### config.mk
export PLATFORM = ihp-sg13g2
export DESIGN_NAME = piso_shifter
export DESIGN_NICKNAME = d
export VERILOG_FILES = /design/src/rtl/piso_pkg.sv /design/src/rtl/bit_counter.sv /design/src/rtl/piso_shifter.sv
export SDC_FILE = /design/constraint.sdc
export NUM_CORES = 1
export LEC_CHECK = 0
export ABC_AREA = 1
export BUFFER_PORTS_ARGS = -buffer_cell sg13g2_buf_2
export CAP_MARGIN = 20
export CORE_AREA = 25 25 88 91
export CTS_BUF_LIST = sg13g2_buf_8
export CTS_CLUSTER_SIZE = 4
export DETAILED_ROUTE_END_ITERATION = 10
export DIE_AREA = 0 0 113 116
export PLACE_DENSITY = 0.46
export SYNTH_ARGS = -nofsm -noshare
export SYNTH_HDL_FRONTEND = slang
export SYNTH_SLANG_ARGS = --single-unit
export TNS_END_PERCENT = 1
### constraint.sdc
create_clock -name clk -period 1.1 [get_ports clk]
set_input_delay 0.11 -clock clk [delete_from_list [all_inputs] [get_ports clk]]
set_output_delay 0.11 -clock clk [all_outputs]
set_load 0.01 [all_outputs]
### src/rtl/piso_pkg.sv
// Shared types and sizing helpers for the parallel-in/serial-out transmit path.
package piso_pkg;

  typedef enum logic {
    IDLE  = 1'b0,
    SHIFT = 1'b1
  } piso_state_t;

  // Bit-counter width for a word of the given size; never narrower than one bit.
  function automatic int unsigned cnt_width(input int unsigned width);
    return (width < 2) ? 1 : $clog2(width);
  endfunction

endpackage

### src/rtl/bit_counter.sv
// Up-counter with synchronous clear, enable and a terminal-count flag at MAX.
module bit_counter #(
  parameter int unsigned MAX   = 7,
  parameter int unsigned CNT_W = 3
) (
  input  logic             clk,
  input  logic             rst,
  input  logic             clr,
  input  logic             en,
  output logic [CNT_W-1:0] cnt,
  output logic             tc
);

  assign tc = (cnt == CNT_W'(MAX));

  // Saturates at MAX so a word never wraps; clear has priority over count.
  always_ff @(posedge clk or negedge rst) begin
    if (!rst) begin
      cnt <= '0;
    end else if (clr) begin
      cnt <= '0;
    end else if (en && !tc) begin
      cnt <= cnt + CNT_W'(1);
    end
  end

endmodule

### src/rtl/piso_shifter.sv
// Parallel-in/serial-out transmitter: accepts a word on load/ready and shifts it
// out one bit per clock, with back-to-back words accepted on the last bit.
module piso_shifter
  import piso_pkg::*;
#(
  parameter int unsigned WIDTH     = 8,
  parameter bit          MSB_FIRST = 1'b1
) (
  input  logic             clk,
  input  logic             rst,
  input  logic [WIDTH-1:0] data_in,
  input  logic             load,
  output logic             ready,
  output logic             serial_out,
  output logic             serial_valid,
  output logic             done
);

  localparam int unsigned CNT_W = cnt_width(WIDTH);

  piso_state_t      state_q;
  piso_state_t      state_d;
  logic [WIDTH-1:0] shreg_q;
  logic [WIDTH-1:0] shreg_d;
  logic [WIDTH-1:0] shreg_next;
  logic [CNT_W-1:0] cnt;
  logic             tc;
  logic             accept;
  logic             cnt_clr;
  logic             cnt_en;

  bit_counter #(
    .MAX   (WIDTH - 1),
    .CNT_W (CNT_W)
  ) u_bit_counter (
    .clk (clk),
    .rst (rst),
    .clr (cnt_clr),
    .en  (cnt_en),
    .cnt (cnt),
    .tc  (tc)
  );

  // Next transmit bit moves into the output position.
  assign shreg_next = MSB_FIRST ? {shreg_q[WIDTH-2:0], 1'b0}
                                : {1'b0, shreg_q[WIDTH-1:1]};

  always_ff @(posedge clk or negedge rst) begin
    if (!rst) begin
      state_q <= IDLE;
      shreg_q <= '0;
    end else begin
      state_q <= state_d;
      shreg_q <= shreg_d;
    end
  end

  // Ready depends only on state and counter, never on load.
  always_comb begin
    state_d = state_q;
    shreg_d = shreg_q;
    cnt_clr = 1'b0;
    cnt_en  = 1'b0;
    ready   = rst && ((state_q == IDLE) || tc);
    accept  = load && ready;

    case (state_q)
      IDLE: begin
        if (accept) begin
          state_d = SHIFT;
          shreg_d = data_in;
          cnt_clr = 1'b1;
        end
      end
      SHIFT: begin
        if (accept) begin
          shreg_d = data_in;
          cnt_clr = 1'b1;
        end else begin
          shreg_d = shreg_next;
          cnt_en  = 1'b1;
          if (tc) begin
            state_d = IDLE;
            cnt_clr = 1'b1;
          end
        end
      end
      default: begin
        state_d = IDLE;
      end
    endcase
  end

  assign serial_valid = (state_q == SHIFT);
  assign serial_out   = (state_q == SHIFT) &&
                        (MSB_FIRST ? shreg_q[WIDTH-1] : shreg_q[0]);
  assign done         = (state_q == SHIFT) && tc;

endmodule

=== Word level (Yosys, flattened, before mapping) ===
Cells that the tools add are included.
Widths: inputs -> output; s select.

* Add/subtract/negate cells: 1
* Equal/unequal tests: 2
* Mux-type cells: 14
* Bitwise gates (word level): 1
* Reduce and logical (&&, ||, !) cells: 8

{| class="wikitable"
|+ Operators by type and width
! kind !! count
|-
| $mux 8 || 2
|-
| $pmux 8 s2 || 1
|-
| $mux 1 || 7
|-
| $mux 3 || 2
|-
| $logic_and 1x1->1 || 5
|-
| $pmux 1 s2 || 2
|-
| $add 3x1->3 const B || 1
|-
| $eq 3x3->1 const B || 1
|-
| $ne 2x2->1 const B || 1
|-
| $reduce_bool 2->1 || 1
|-
| $logic_not 1->1 || 1
|-
| $logic_or 1x1->1 || 1
|-
| $not 1->1 || 1
|}

* Register bits after elaboration: 12
* Input port bits: 11
* Output and inout port bits: 4
* Word-level logic and storage cells: 29

=== Logic depth before layout (Yosys ltp) ===
Gate-level depths: netlist of the first run.

* Depth in word-level cells: 9
* Gate-level depth with buffers: 6

=== Modules after synthesis ===
Synthesis of the first run repeated with hierarchy kept, for this count alone.

* Cell total of the unflattened synthesis: 76
* Area, all modules: 1159.4 sq um

{| class="wikitable"
|+ Modules (own cells, without submodules)
! module !! instances !! cells each !! area each (sq um) !! sequential area each (sq um)
|-
| piso_shifter || 1 || 58 || 880.0 || 440.9
|-
| bit_counter || 1 || 18 || 279.4 || 147.0
|}

=== Least setup slack after synthesis of the first run ===
Ideal clock, no wire load.

* Path kind: reg2reg
* Start point: reg u_bit_counter.cnt[0]
* End point: reg shreg_q[1]
* Setup time: 0.125 ns
* Arrival: 0.655 ns
* Data required time: 0.975 ns
* Path slack: 0.319 ns
* Cell stages (with the launch flop): 7
* Path buffers: 1
* Period minus slack after synthesis: 0.781 ns
* Cell sequence: dfrbpq_1 -> nand3_1 -> nand2_2 -> nand3_1 -> buf_4 -> nand3_1 -> nand3_1

* Word-level cells in the longest chain between the ends: 6

{| class="wikitable"
|+ Ends and longest elaborated chain
! what !! line !! source
|-
| start, declared || bit_counter.sv:10 || <nowiki>output logic [CNT_W-1:0] cnt,</nowiki>
|-
| start signal, assigned || bit_counter.sv:23 || <nowiki>cnt <= cnt + CNT_W'(1);</nowiki>
|-
| $eq 3x3->1 * || bit_counter.sv:14 || <nowiki>assign tc = (cnt == CNT_W'(MAX));</nowiki>
|-
| $logic_or 1x1->1 * || piso_shifter.sv:64 || <nowiki>ready = rst && ((state_q == IDLE) || tc);</nowiki>
|-
| $logic_and 1x1->1 * || piso_shifter.sv:64 ||
|-
| $logic_and 1x1->1 * || piso_shifter.sv:65 || <nowiki>accept = load && ready;</nowiki>
|-
| $mux 8 || piso_shifter.sv:76 || <nowiki>if (accept) begin</nowiki>
|-
| $pmux 8 s2 || piso_shifter.sv:67 || <nowiki>case (state_q)</nowiki>
|-
| end signal, assigned || piso_shifter.sv:54 || <nowiki>shreg_q <= shreg_d;</nowiki>
|-
| end, declared || piso_shifter.sv:23 || <nowiki>logic [WIDTH-1:0] shreg_q;</nowiki>
|}

Every way passes the cells marked *; elsewhere a longest branch is shown, timed or not.
A chain may end at the register's enable or synchronous reset.

=== Final worst setup path of the first run ===
* Start point: reg u_bit_counter.cnt[0]
* End point: reg shreg_q[4]

The elaborated chain is that of the path after synthesis.

==> summary.md, run 1 <==
| Metric | Value |
|---|---|
| CTS hold repair buffers | `0` |
| Fin util | `31.00%` |
| Core area | `0.004010 mm^2` |
| FP Rows | `17` |
| First-pass GRT wire length | `3.535 mm` |
| Pins over their fanout limit | `0` |
| Syn. warnings | `1` |
| Boundary Pins | `15` |
| CP Capture Point | `shreg_q[4]` |
| Mapped Area | `0.001040 mm^2` |
| Clk slew on worst S/H paths | `0.03 ns` |
| Syn_nets | `76` |
| Setup total negative slack | `0 ns` |
| HP Start | `data_in[0]` |
| Iter 0 DRT Violations | `32` |
| Die height | `116 um` |
| Hold WS | `0.1593 ns` |
| Critical path launch point type | `flip-flop` |
| Skew-Pair Late Insertion Delay | `0.13 ns` |
| Clock tree root driver cell | `buf_8` |
| Post-DP Area | `0.001172 mm^2` |
| Maxcap violations | `0` |
| DP Worst Slack | `0.1716 ns` |
| R2R Setup Slk | `0.15 ns` |
| Crit Path Max Fanout | `5` |
| Hold Vio Cnt, Final | `0` |
| Cells after DPL | `83` |
| Synth Area per Inst | `15.99 um^2` |
| Non-Filler Instances | `86` |
| Post-route setup slack | `0.1476 ns` |
| Slew Limit Fails | `0` |
| Die Span X | `113 um` |
| GRT Total Usage | `2.458%` |
| Critical Path Start | `u_bit_counter.cnt[0]` |
| H-tree depth | `1` |
| Reg2Reg Capture Point | `shreg_q[4]` |
| Status | `completed` |
| GRT overflow | `0` |
| Largest net degree at the start of global routing | `9` |
| Layout cell share with drive strength beyond 1 | `22.09%` |
| Min-delay worst type | `in2reg` |
| Port-buffer cells | `14` |
| Fin crit period | `0.9524 ns` |
| Worst EP required | `1.10 ns` |
| Cts bufs inserted | `3` |
| Fmax achieved | `1.050 GHz` |
| Initial Utilization | `25.93%` |
| Synth cell types | `17` |
| Final worst path period share | `86.58%` |
| RSZ-0062 raised after global routing | `no` |
| Drt pass-1 iters | `3` |
| # nets final | `99` |
| Slew at the pin with the worst max-slew slack | `0.2233 ns` |
| CTS tree | `done` |
| ANT cells | `0` |
| # Taps | `0` |
| Post-synthesis sequential area ratio | `56.55%` |
| Area delta synth->final | `19.55%` |
| FF+latch count, synth | `12` |
| DPL Wire Length | `1.682 mm` |
| Power Density | `1238 mW/mm^2` |
| Initial antenna violation count | `0` |
| Routed Antenna Nets | `0` |
| Postcts setup bufs | `0` |
| CP Capture Type | `flip-flop` |
| Lkg Pwr | `175.1 nW` |
| Longest Clk Path Bufs | `2` |
| Final setup vio count | `0` |
| # DRC | `0` |
| Worst-case reg-to-reg path depth | `6` |
| Final wirelength | `2.095 mm` |
| Worst r2r src | `u_bit_counter.cnt[0]` |
| Routed length per instance | `24.36 um` |
| VDD IR max | `19,810 uV` |
| Vias | `490` |
| Placer's final routability congestion estimate | `0.4699` |
| CP arrival | `0.95 ns` |
| Design Power | `1.538 mW` |
| Kind of critical path | `reg2reg` |
| Vias per inst | `5.698` |
| Mapped Cells | `65` |
| Rel. slew slack | `91.09%` |
| Die area | `0.01311 mm^2` |
| CTS sink count | `12` |
| Vias in the first global route | `569` |
| Post_cts resized | `0` |
| Final Skew | `0.0006572 ns` |
| Design Area, Final | `0.001243 mm^2` |
[cell usage after synthesis]
cell type	count	area, um^2
dfrbpq_1	12	587.9
nand2b_1	1	9.072
nor2_1	1	7.258
nand2_2	1	10.89
buf_8	1	23.59
nand2_1	19	137.9
inv_1	5	27.22
nand3_1	16	145.2
and3_1	1	12.70
buf_4	1	14.52
inv_2	1	7.258
a21oi_1	1	9.072
a22oi_1	1	10.85
and2_1	1	9.072
o21ai_1	1	9.072
nor2b_1	1	9.072
nor3_1	1	9.072
[cells in the final DEF (no fill, tap or decap)]
master    synthesis  layout
buf_2             0      14
inv_2             1       1
a22oi_1           1       1
buf_1             0       6
inv_1             5       5
a21oi_1           1       1
nand3_1          16      16
nand2_1          19      19
nor2b_1           1       1
dfrbpq_1         12      12
nor3_1            1       1
nand2b_1          1       1
o21ai_1           1       1
and2_1            1       1
nand2_2           1       1
buf_8             1       3
nor2_1            1       1
and3_1            1       1
[logic make-up after synthesis]
family	share of synthesized area, %
and+or+nand+nor	33.68
DFF	56.55
buffers and inverters	6.981
AOI/OAI and AO/OA	2.789
[worst min path at each step]
stage	depth (start not counted)	endpoint	slack (ns)
after floorplan	0	serial_valid	0.21
after global placement	2	shreg_q[0]	0.29
after detailed placement	2	shreg_q[0]	0.29
after CTS	3	shreg_q[0]	0.16
after global routing	3	shreg_q[0]	0.17
final	3	shreg_q[0]	0.16
[sequential cells by signal, summed over array words and instances (netlist names)]
name / cells
shreg_q: 8
u_bit_counter.cnt: 3
serial_valid: 1
[worst max-delay path, stage by stage (launching register included)]
cell	delay (ns)
dfrbpq_1	0.19
nand3_1	0.14
nand2_2	0.07
nand3_1	0.14
buf_1	0.14
nand3_1	0.06
nand3_1	0.09
[area by class of cell]
class | instances | area (um^2)
multi-input combinational | 45 | 379.2
fill | 290 | 2767
sequential | 12 | 587.9
inverter | 6 | 34.47
timing repair buffer | 20 | 170.6
clock buffer | 3 | 70.76
[routing by layer]
metal | track usage, % | part of all wire [%] | up-vias | routed length [um]
Metal3 | 3.919 | 44 | 2 | 926
Metal5 | 0 | 0 | - | 0
Metal4 | 0 | 0.57 | 0 | 12
Metal2 | 6.118 | 55 | 218 | 1155
Metal1 | - | - | 270 | -
[power breakdown]
group | internal, mW | switching (mW) | total (mW)
Clock | 0.201 | 0.106 | 0.307
Combinational | 0.154 | 0.186 | 0.340
Sequential | 0.822 | 0.0699 | 0.891
Total | 1.18 | 0.362 | 1.54
(Power assumes the default switching activity.)
==> run 2, diff against run 1 <==
CAP_MARGIN = unset   (was 20)
CTS_BUF_LIST = sg13g2_buf_4   (was sg13g2_buf_8)
==> run 2 against run 1 <==
Against the previous run: global-route usage barely moved; clock power fell by 37%; count of clock-buffer cells in the layout is the same; die area stayed put; highest routed layer unchanged; largest cell class unchanged.
==> summary.md, run 2 (synthesis results as in run 1) <==
| Metric | Value |
|---|---|
| Worst EP required | `1.15 ns` |
| Post-route setup slack | `0.1404 ns` |
| Port-buffer cells | `14` |
| Kind of critical path | `reg2reg` |
| Initial Utilization | `25.93%` |
| VDD IR max | `7748 uV` |
| Final wirelength | `2.084 mm` |
| Lkg Pwr | `175.2 nW` |
| Power Density | `1170 mW/mm^2` |
| Area delta synth->final | `16.93%` |
| Slowest-stage cell, CP | `dfrbpq_1` |
| Die Span X | `113 um` |
| HP Start | `data_in[0]` |
| # fillers | `295` |
| Min-delay worst type | `in2reg` |
| RSZ-0062 raised after global routing | `no` |
| ANT cells | `0` |
| CTS tree | `done` |
| Critical Path Start | `u_bit_counter.cnt[0]` |
| Final setup vio count | `0` |
| # Taps | `0` |
| Max reg flops | `8` |
| Postcts setup bufs | `0` |
| GRT overflow | `0` |
| Setup total negative slack | `0 ns` |
| Layout cell share with drive strength beyond 1 | `22.09%` |
| Cells after DPL | `83` |
| CP Capture Type | `flip-flop` |
| CTS sink count | `12` |
| Cts bufs inserted | `3` |
| Crit-path cells | `nand3_1 > nand2_2 > nand3_1 > buf_1 > nand3_1 > nand3_1` |
| Commonest cells after routing, fill and taps aside | `nand2_1 (19), nand3_1 (16), buf_2 (14)` |
| Core area | `0.004010 mm^2` |
| Initial antenna violation count | `0` |
| Crit path largest cell delay | `0.20 ns` |
| Clk slew on worst S/H paths | `0.04 ns` |
| Largest net degree at the start of global routing | `9` |
| Status | `completed` |
| Iter 0 DRT Violations | `38` |
| First-pass GRT wire length | `3.513 mm` |
| Skew-Pair Late Insertion Delay | `0.17 ns` |
| # nets final | `99` |
| Maxcap violations | `0` |
| Worst r2r src | `u_bit_counter.cnt[0]` |
| CTS hold repair buffers | `0` |
| Drt pass-1 iters | `3` |
| DPL Wire Length | `1.682 mm` |
| Commonest non-fill, non-tap cell in the layout | `nand2_1` |
| Slew at the pin with the worst max-slew slack | `0.2225 ns` |
| Post_cts resized | `0` |
| Most flop-heavy register | `shreg_q` |
| Clock tree root driver cell | `buf_4` |
| DP Worst Slack | `0.1716 ns` |
| CP arrival | `1.00 ns` |
| Die height | `116 um` |
| Final worst path period share | `87.23%` |
| Most used cell, CP | `nand3_1` |
| H-tree depth | `1` |
| Non-Filler Instances | `86` |
| Routed Antenna Nets | `0` |
| FP Rows | `17` |
| Fin crit period | `0.9596 ns` |
| GRT Total Usage | `2.434%` |
| Crit Path Max Fanout | `5` |
| Die area | `0.01311 mm^2` |
| Final Skew | `0.0001451 ns` |
| Placer's final routability congestion estimate | `0.4699` |
| # DRC | `0` |
| Hold Vio Cnt, Final | `0` |
| Slew Limit Fails | `0` |
| Vias in the first global route | `567` |
| Boundary Pins | `15` |
| Routed length per instance | `24.23 um` |
| Fmax achieved | `1.042 GHz` |
| Longest Clk Path Bufs | `2` |
| Rel. slew slack | `91.13%` |
| Critical path launch point type | `flip-flop` |
| Vias | `487` |
| Vias per inst | `5.663` |
| Fin util | `30.32%` |
| Pins over their fanout limit | `0` |
[run 2: per-stage QoR]
stage	power, mW	instance area [um^2]	hold WS [ns]
global route	1.509	1216	0.1149
CTS	1.435	1216	0.1128
finish	1.422	1216	0.1103
floorplan	1.134	1040	0.2070
detailed placement	1.242	1172	0.2881
global placement	1.237	1172	0.2869
[run 2: metal layers]
layer   routed length (um)  vias up  global-route usage, %
Metal3                 915        4                  3.835
Metal4                  22        0                      0
Metal1                   -      268                      -
Metal5                   0        -                      0
Metal2                1146      215                  6.118
[run 2: worst max-delay path, delay by kind of cell, from the launching register on]
family	cells	cell delay, ns
DFF	1	0.20
buffers and inverters	1	0.14
and+or+nand+nor	5	0.51
[run 2: final cells by class]
| class | count | area, um^2 | share of cell area, % |
|---|---|---|---|
| sequential | 12 | 587.9 | 48.36 |
| multi-input combinational | 45 | 379.2 | 31.19 |
| timing repair buffer | 20 | 170.6 | 14.03 |
| clock buffer | 3 | 43.55 | 3.582 |
| inverter | 6 | 34.47 | 2.836 |
[run 2: final timing paths]
kind                                         to  slack [ns]  cells past startpoint
setup / recovery                     shreg_q[4]        0.14                      6
hold / removal                       shreg_q[0]        0.11                      3
setup reg to reg                     shreg_q[4]        0.14                      6
hold reg to reg                      shreg_q[0]        0.30                      2
max in group asynchronous            shreg_q[6]        0.63                      2
min in group asynchronous  u_bit_counter.cnt[0]        0.17                      1
[run 2: power breakdown]
| group | switching, mW | internal (mW) | total [mW] |
|---|---|---|---|
| combinational | 0.186 | 0.154 | 0.340 |
| clock | 0.0936 | 0.100 | 0.194 |
| sequential | 0.0692 | 0.819 | 0.888 |
==> run 3, diff against run 2 <==
ABC_AREA = unset   (was 1)
PLACE_DENSITY = 0.47   (was 0.46)
clock period = 1.2 ns   (was 1.1 ns; I/O delays follow)
==> run 3 against run 2 <==
Against the previous run: first-iteration DRC count rose by 16%; largest power group unchanged; final cell count decreased by 1.2%; combinational power decreased by 5%; register-to-register slack improved by 0.20 ns.
==> summary.md, run 3 <==
| Metric | Value |
|---|---|
| Status | `completed` |
| CP Capture Type | `primary output` |
| FP Rows | `17` |
| Slew at the pin with the worst max-slew slack | `0.1919 ns` |
| DP Worst Slack | `0.3354 ns` |
| Synth Area per Inst | `16.22 um^2` |
| Min-delay worst type | `in2reg` |
| Routed length per instance | `23.48 um` |
| Crit Path Max Fanout | `6` |
| Final setup vio count | `0` |
| Mapped Cells | `66` |
| Vias per inst | `5.612` |
| Buf/Inv on CP | `1` |
| Die Span X | `113 um` |
| Fin crit period | `0.9740 ns` |
| Post-synthesis sequential area ratio | `54.92%` |
| CTS hold repair buffers | `0` |
| CP arrival | `0.85 ns` |
| Synth area leaders | `dfrbpq_1 (55%), a221oi_1 (9.5%), inv_1 (7.6%), nor2_1 (5.4%), nand3_1 (4.2%)` |
| Synth cell types | `15` |
| Lkg Pwr | `172.0 nW` |
| Critical path launch point type | `flip-flop` |
| VDD IR max | `8030 uV` |
| ANT cells | `0` |
| Die height | `116 um` |
| Crit path largest cell delay | `0.24 ns` |
| Setup total negative slack | `0 ns` |
| Initial antenna violation count | `0` |
| GRT Total Usage | `2.254%` |
| Post_cts resized | `0` |
| Post-route setup slack | `0.2260 ns` |
| Share of the synthesized area in the top cell type | `54.92%` |
| Commonest non-fill, non-tap cell in the layout | `inv_1` |
| Delay-heaviest family, CP | `simple AND/OR/NAND/NOR gates` |
| Top-count cell post-synth | `inv_1` |
| Cell taking the most area after synthesis | `dfrbpq_1` |
| Pins over their fanout limit | `0` |
| Syn. warnings | `1` |
| Rel. slew slack | `92.35%` |
| Core area | `0.004010 mm^2` |
| Post-DP Area | `0.001212 mm^2` |
| Port-buffer cells | `14` |
| Maxcap violations | `0` |
| RSZ-0062 raised after global routing | `no` |
| Syn_nets | `77` |
| Crit-path cells | `nand3_1 > nand2_1 > and2_1 > buf_2` |
| Area delta synth->final | `17.29%` |
| Clock tree root driver cell | `buf_4` |
| DR WL Metal3 | `1.053 mm` |
| Final wirelength | `1.996 mm` |
| FF+latch count, synth | `12` |
| CTS tree | `done` |
| Slowest-stage cell, CP | `dfrbpq_1` |
| # DRC | `0` |
| Largest net degree at the start of global routing | `9` |
| Cts bufs inserted | `3` |
| Design Area, Final | `0.001256 mm^2` |
| Iter 0 DRT Violations | `44` |
| DPL Wire Length | `1.584 mm` |
| Clk slew on worst S/H paths | `0.04 ns` |
| CTS sink count | `12` |
| GRT overflow | `0` |
| Layout cell share with drive strength beyond 1 | `23.53%` |
| First-pass GRT wire length | `3.146 mm` |
| Placer's final routability congestion estimate | `0.4950` |
| Slew Limit Fails | `0` |
| Fin util | `31.31%` |
| Fmax achieved | `1.027 GHz` |
| Drt pass-1 iters | `4` |
| # nets final | `98` |
| Metal4 wire len | `8 um` |
| Vias | `477` |
| Most flop-heavy register | `shreg_q` |
| Synth cell count leaders | `inv_1 (15), dfrbpq_1 (12), nor2_1 (8)` |
| Vias in the first global route | `534` |
| # Taps | `0` |
| Mapped Area | `0.001070 mm^2` |
| Boundary Pins | `15` |
| Worst EP required | `1.08 ns` |
| Routed Antenna Nets | `0` |
| Commonest cells after routing, fill and taps aside | `inv_1 (15), buf_2 (14), dfrbpq_1 (12)` |
| Initial Utilization | `26.70%` |
| DRT Metal2 WL | `934 um` |
| Final Skew | `0.0007711 ns` |
| Hold Vio Cnt, Final | `0` |
| Kind of critical path | `reg2out` |
| Main synth FF type | `dfrbpq_1` |
| Final worst path period share | `81.17%` |
| Die area | `0.01311 mm^2` |
| Longest Clk Path Bufs | `2` |
| Skew-Pair Late Insertion Delay | `0.17 ns` |
| Postcts setup bufs | `0` |
| Max reg flops | `8` |
| # fillers | `293` |
| H-tree depth | `1` |
| Power Density | `1091 mW/mm^2` |
==> run 3: where the power goes <==
group	switching, mW	internal (mW)	total [mW]
Clock	0.0860	0.0921	0.178
Sequential	0.0834	0.786	0.870
Combinational	0.168	0.154	0.322
Total	0.337	1.03	1.37
==> run 3: worst register-to-register path, delay by kind of cell, from the launching register on <==
| family | cells | stage delay, ns |
|---|---|---|
| and+or+nand+nor | 1 | 0.17 |
| AOI/OAI and AO/OA | 2 | 0.32 |
| DFF | 1 | 0.24 |
==> run 3: path summary, 6_finish.rpt <==
kind	from	to	cells past startpoint	slack (ns)
max in group asynchronous	rst	shreg_q[3]	2	0.81
min reg2reg	shreg_q[0]	shreg_q[0]	2	0.30
min in group asynchronous	rst	u_bit_counter.cnt[2]	2	0.36
min	data_in[4]	shreg_q[4]	3	0.12
max reg2reg	u_bit_counter.cnt[0]	shreg_q[2]	3	0.34
max	u_bit_counter.cnt[0]	ready	4	0.23
==> run 3: metrics by stage <==
step / cells / hold WS (ns) / power, mW
4_1_cts: 85 / 0.1138 / 1.386
3_5_place_dp: 82 / 0.2853 / 1.204
5_1_grt: 85 / 0.1184 / 1.462
6_report: 85 / 0.1182 / 1.370
3_3_place_gp: 82 / 0.2850 / 1.205
2_1_floorplan: 66 / 0.2170 / 1.083
==> run 3: cell type report <==
| class | instances | area [um^2] | area share (%) |
|---|---|---|---|
| flip-flops and latches | 12 | 587.9 | 46.82 |
| multi-input cells | 38 | 393.7 | 31.36 |
| clock buffers | 3 | 43.55 | 3.468 |
| inverters | 15 | 81.65 | 6.503 |
| repair buffers | 17 | 148.8 | 11.85 |
==> run 3: logic make-up after synthesis <==
| kind of cell | Yosys count | share of synthesized area (%) |
|---|---|---|
| compound gates | 15 | 17.63 |
| xor+xnor | 2 | 2.712 |
| buf+inv | 16 | 8.305 |
| flops | 12 | 54.92 |
| simple gates | 21 | 16.44 |
==> run 3: per-layer routing <==
metal / GRT usage, % / vias up / part of all wire [%]
Metal1: - / 268 / -
Metal2: 4.887 / 205 / 47
Metal3: 4.171 / 4 / 53
Metal4: 0 / 0 / 0.40
Metal5: 0 / - / 0
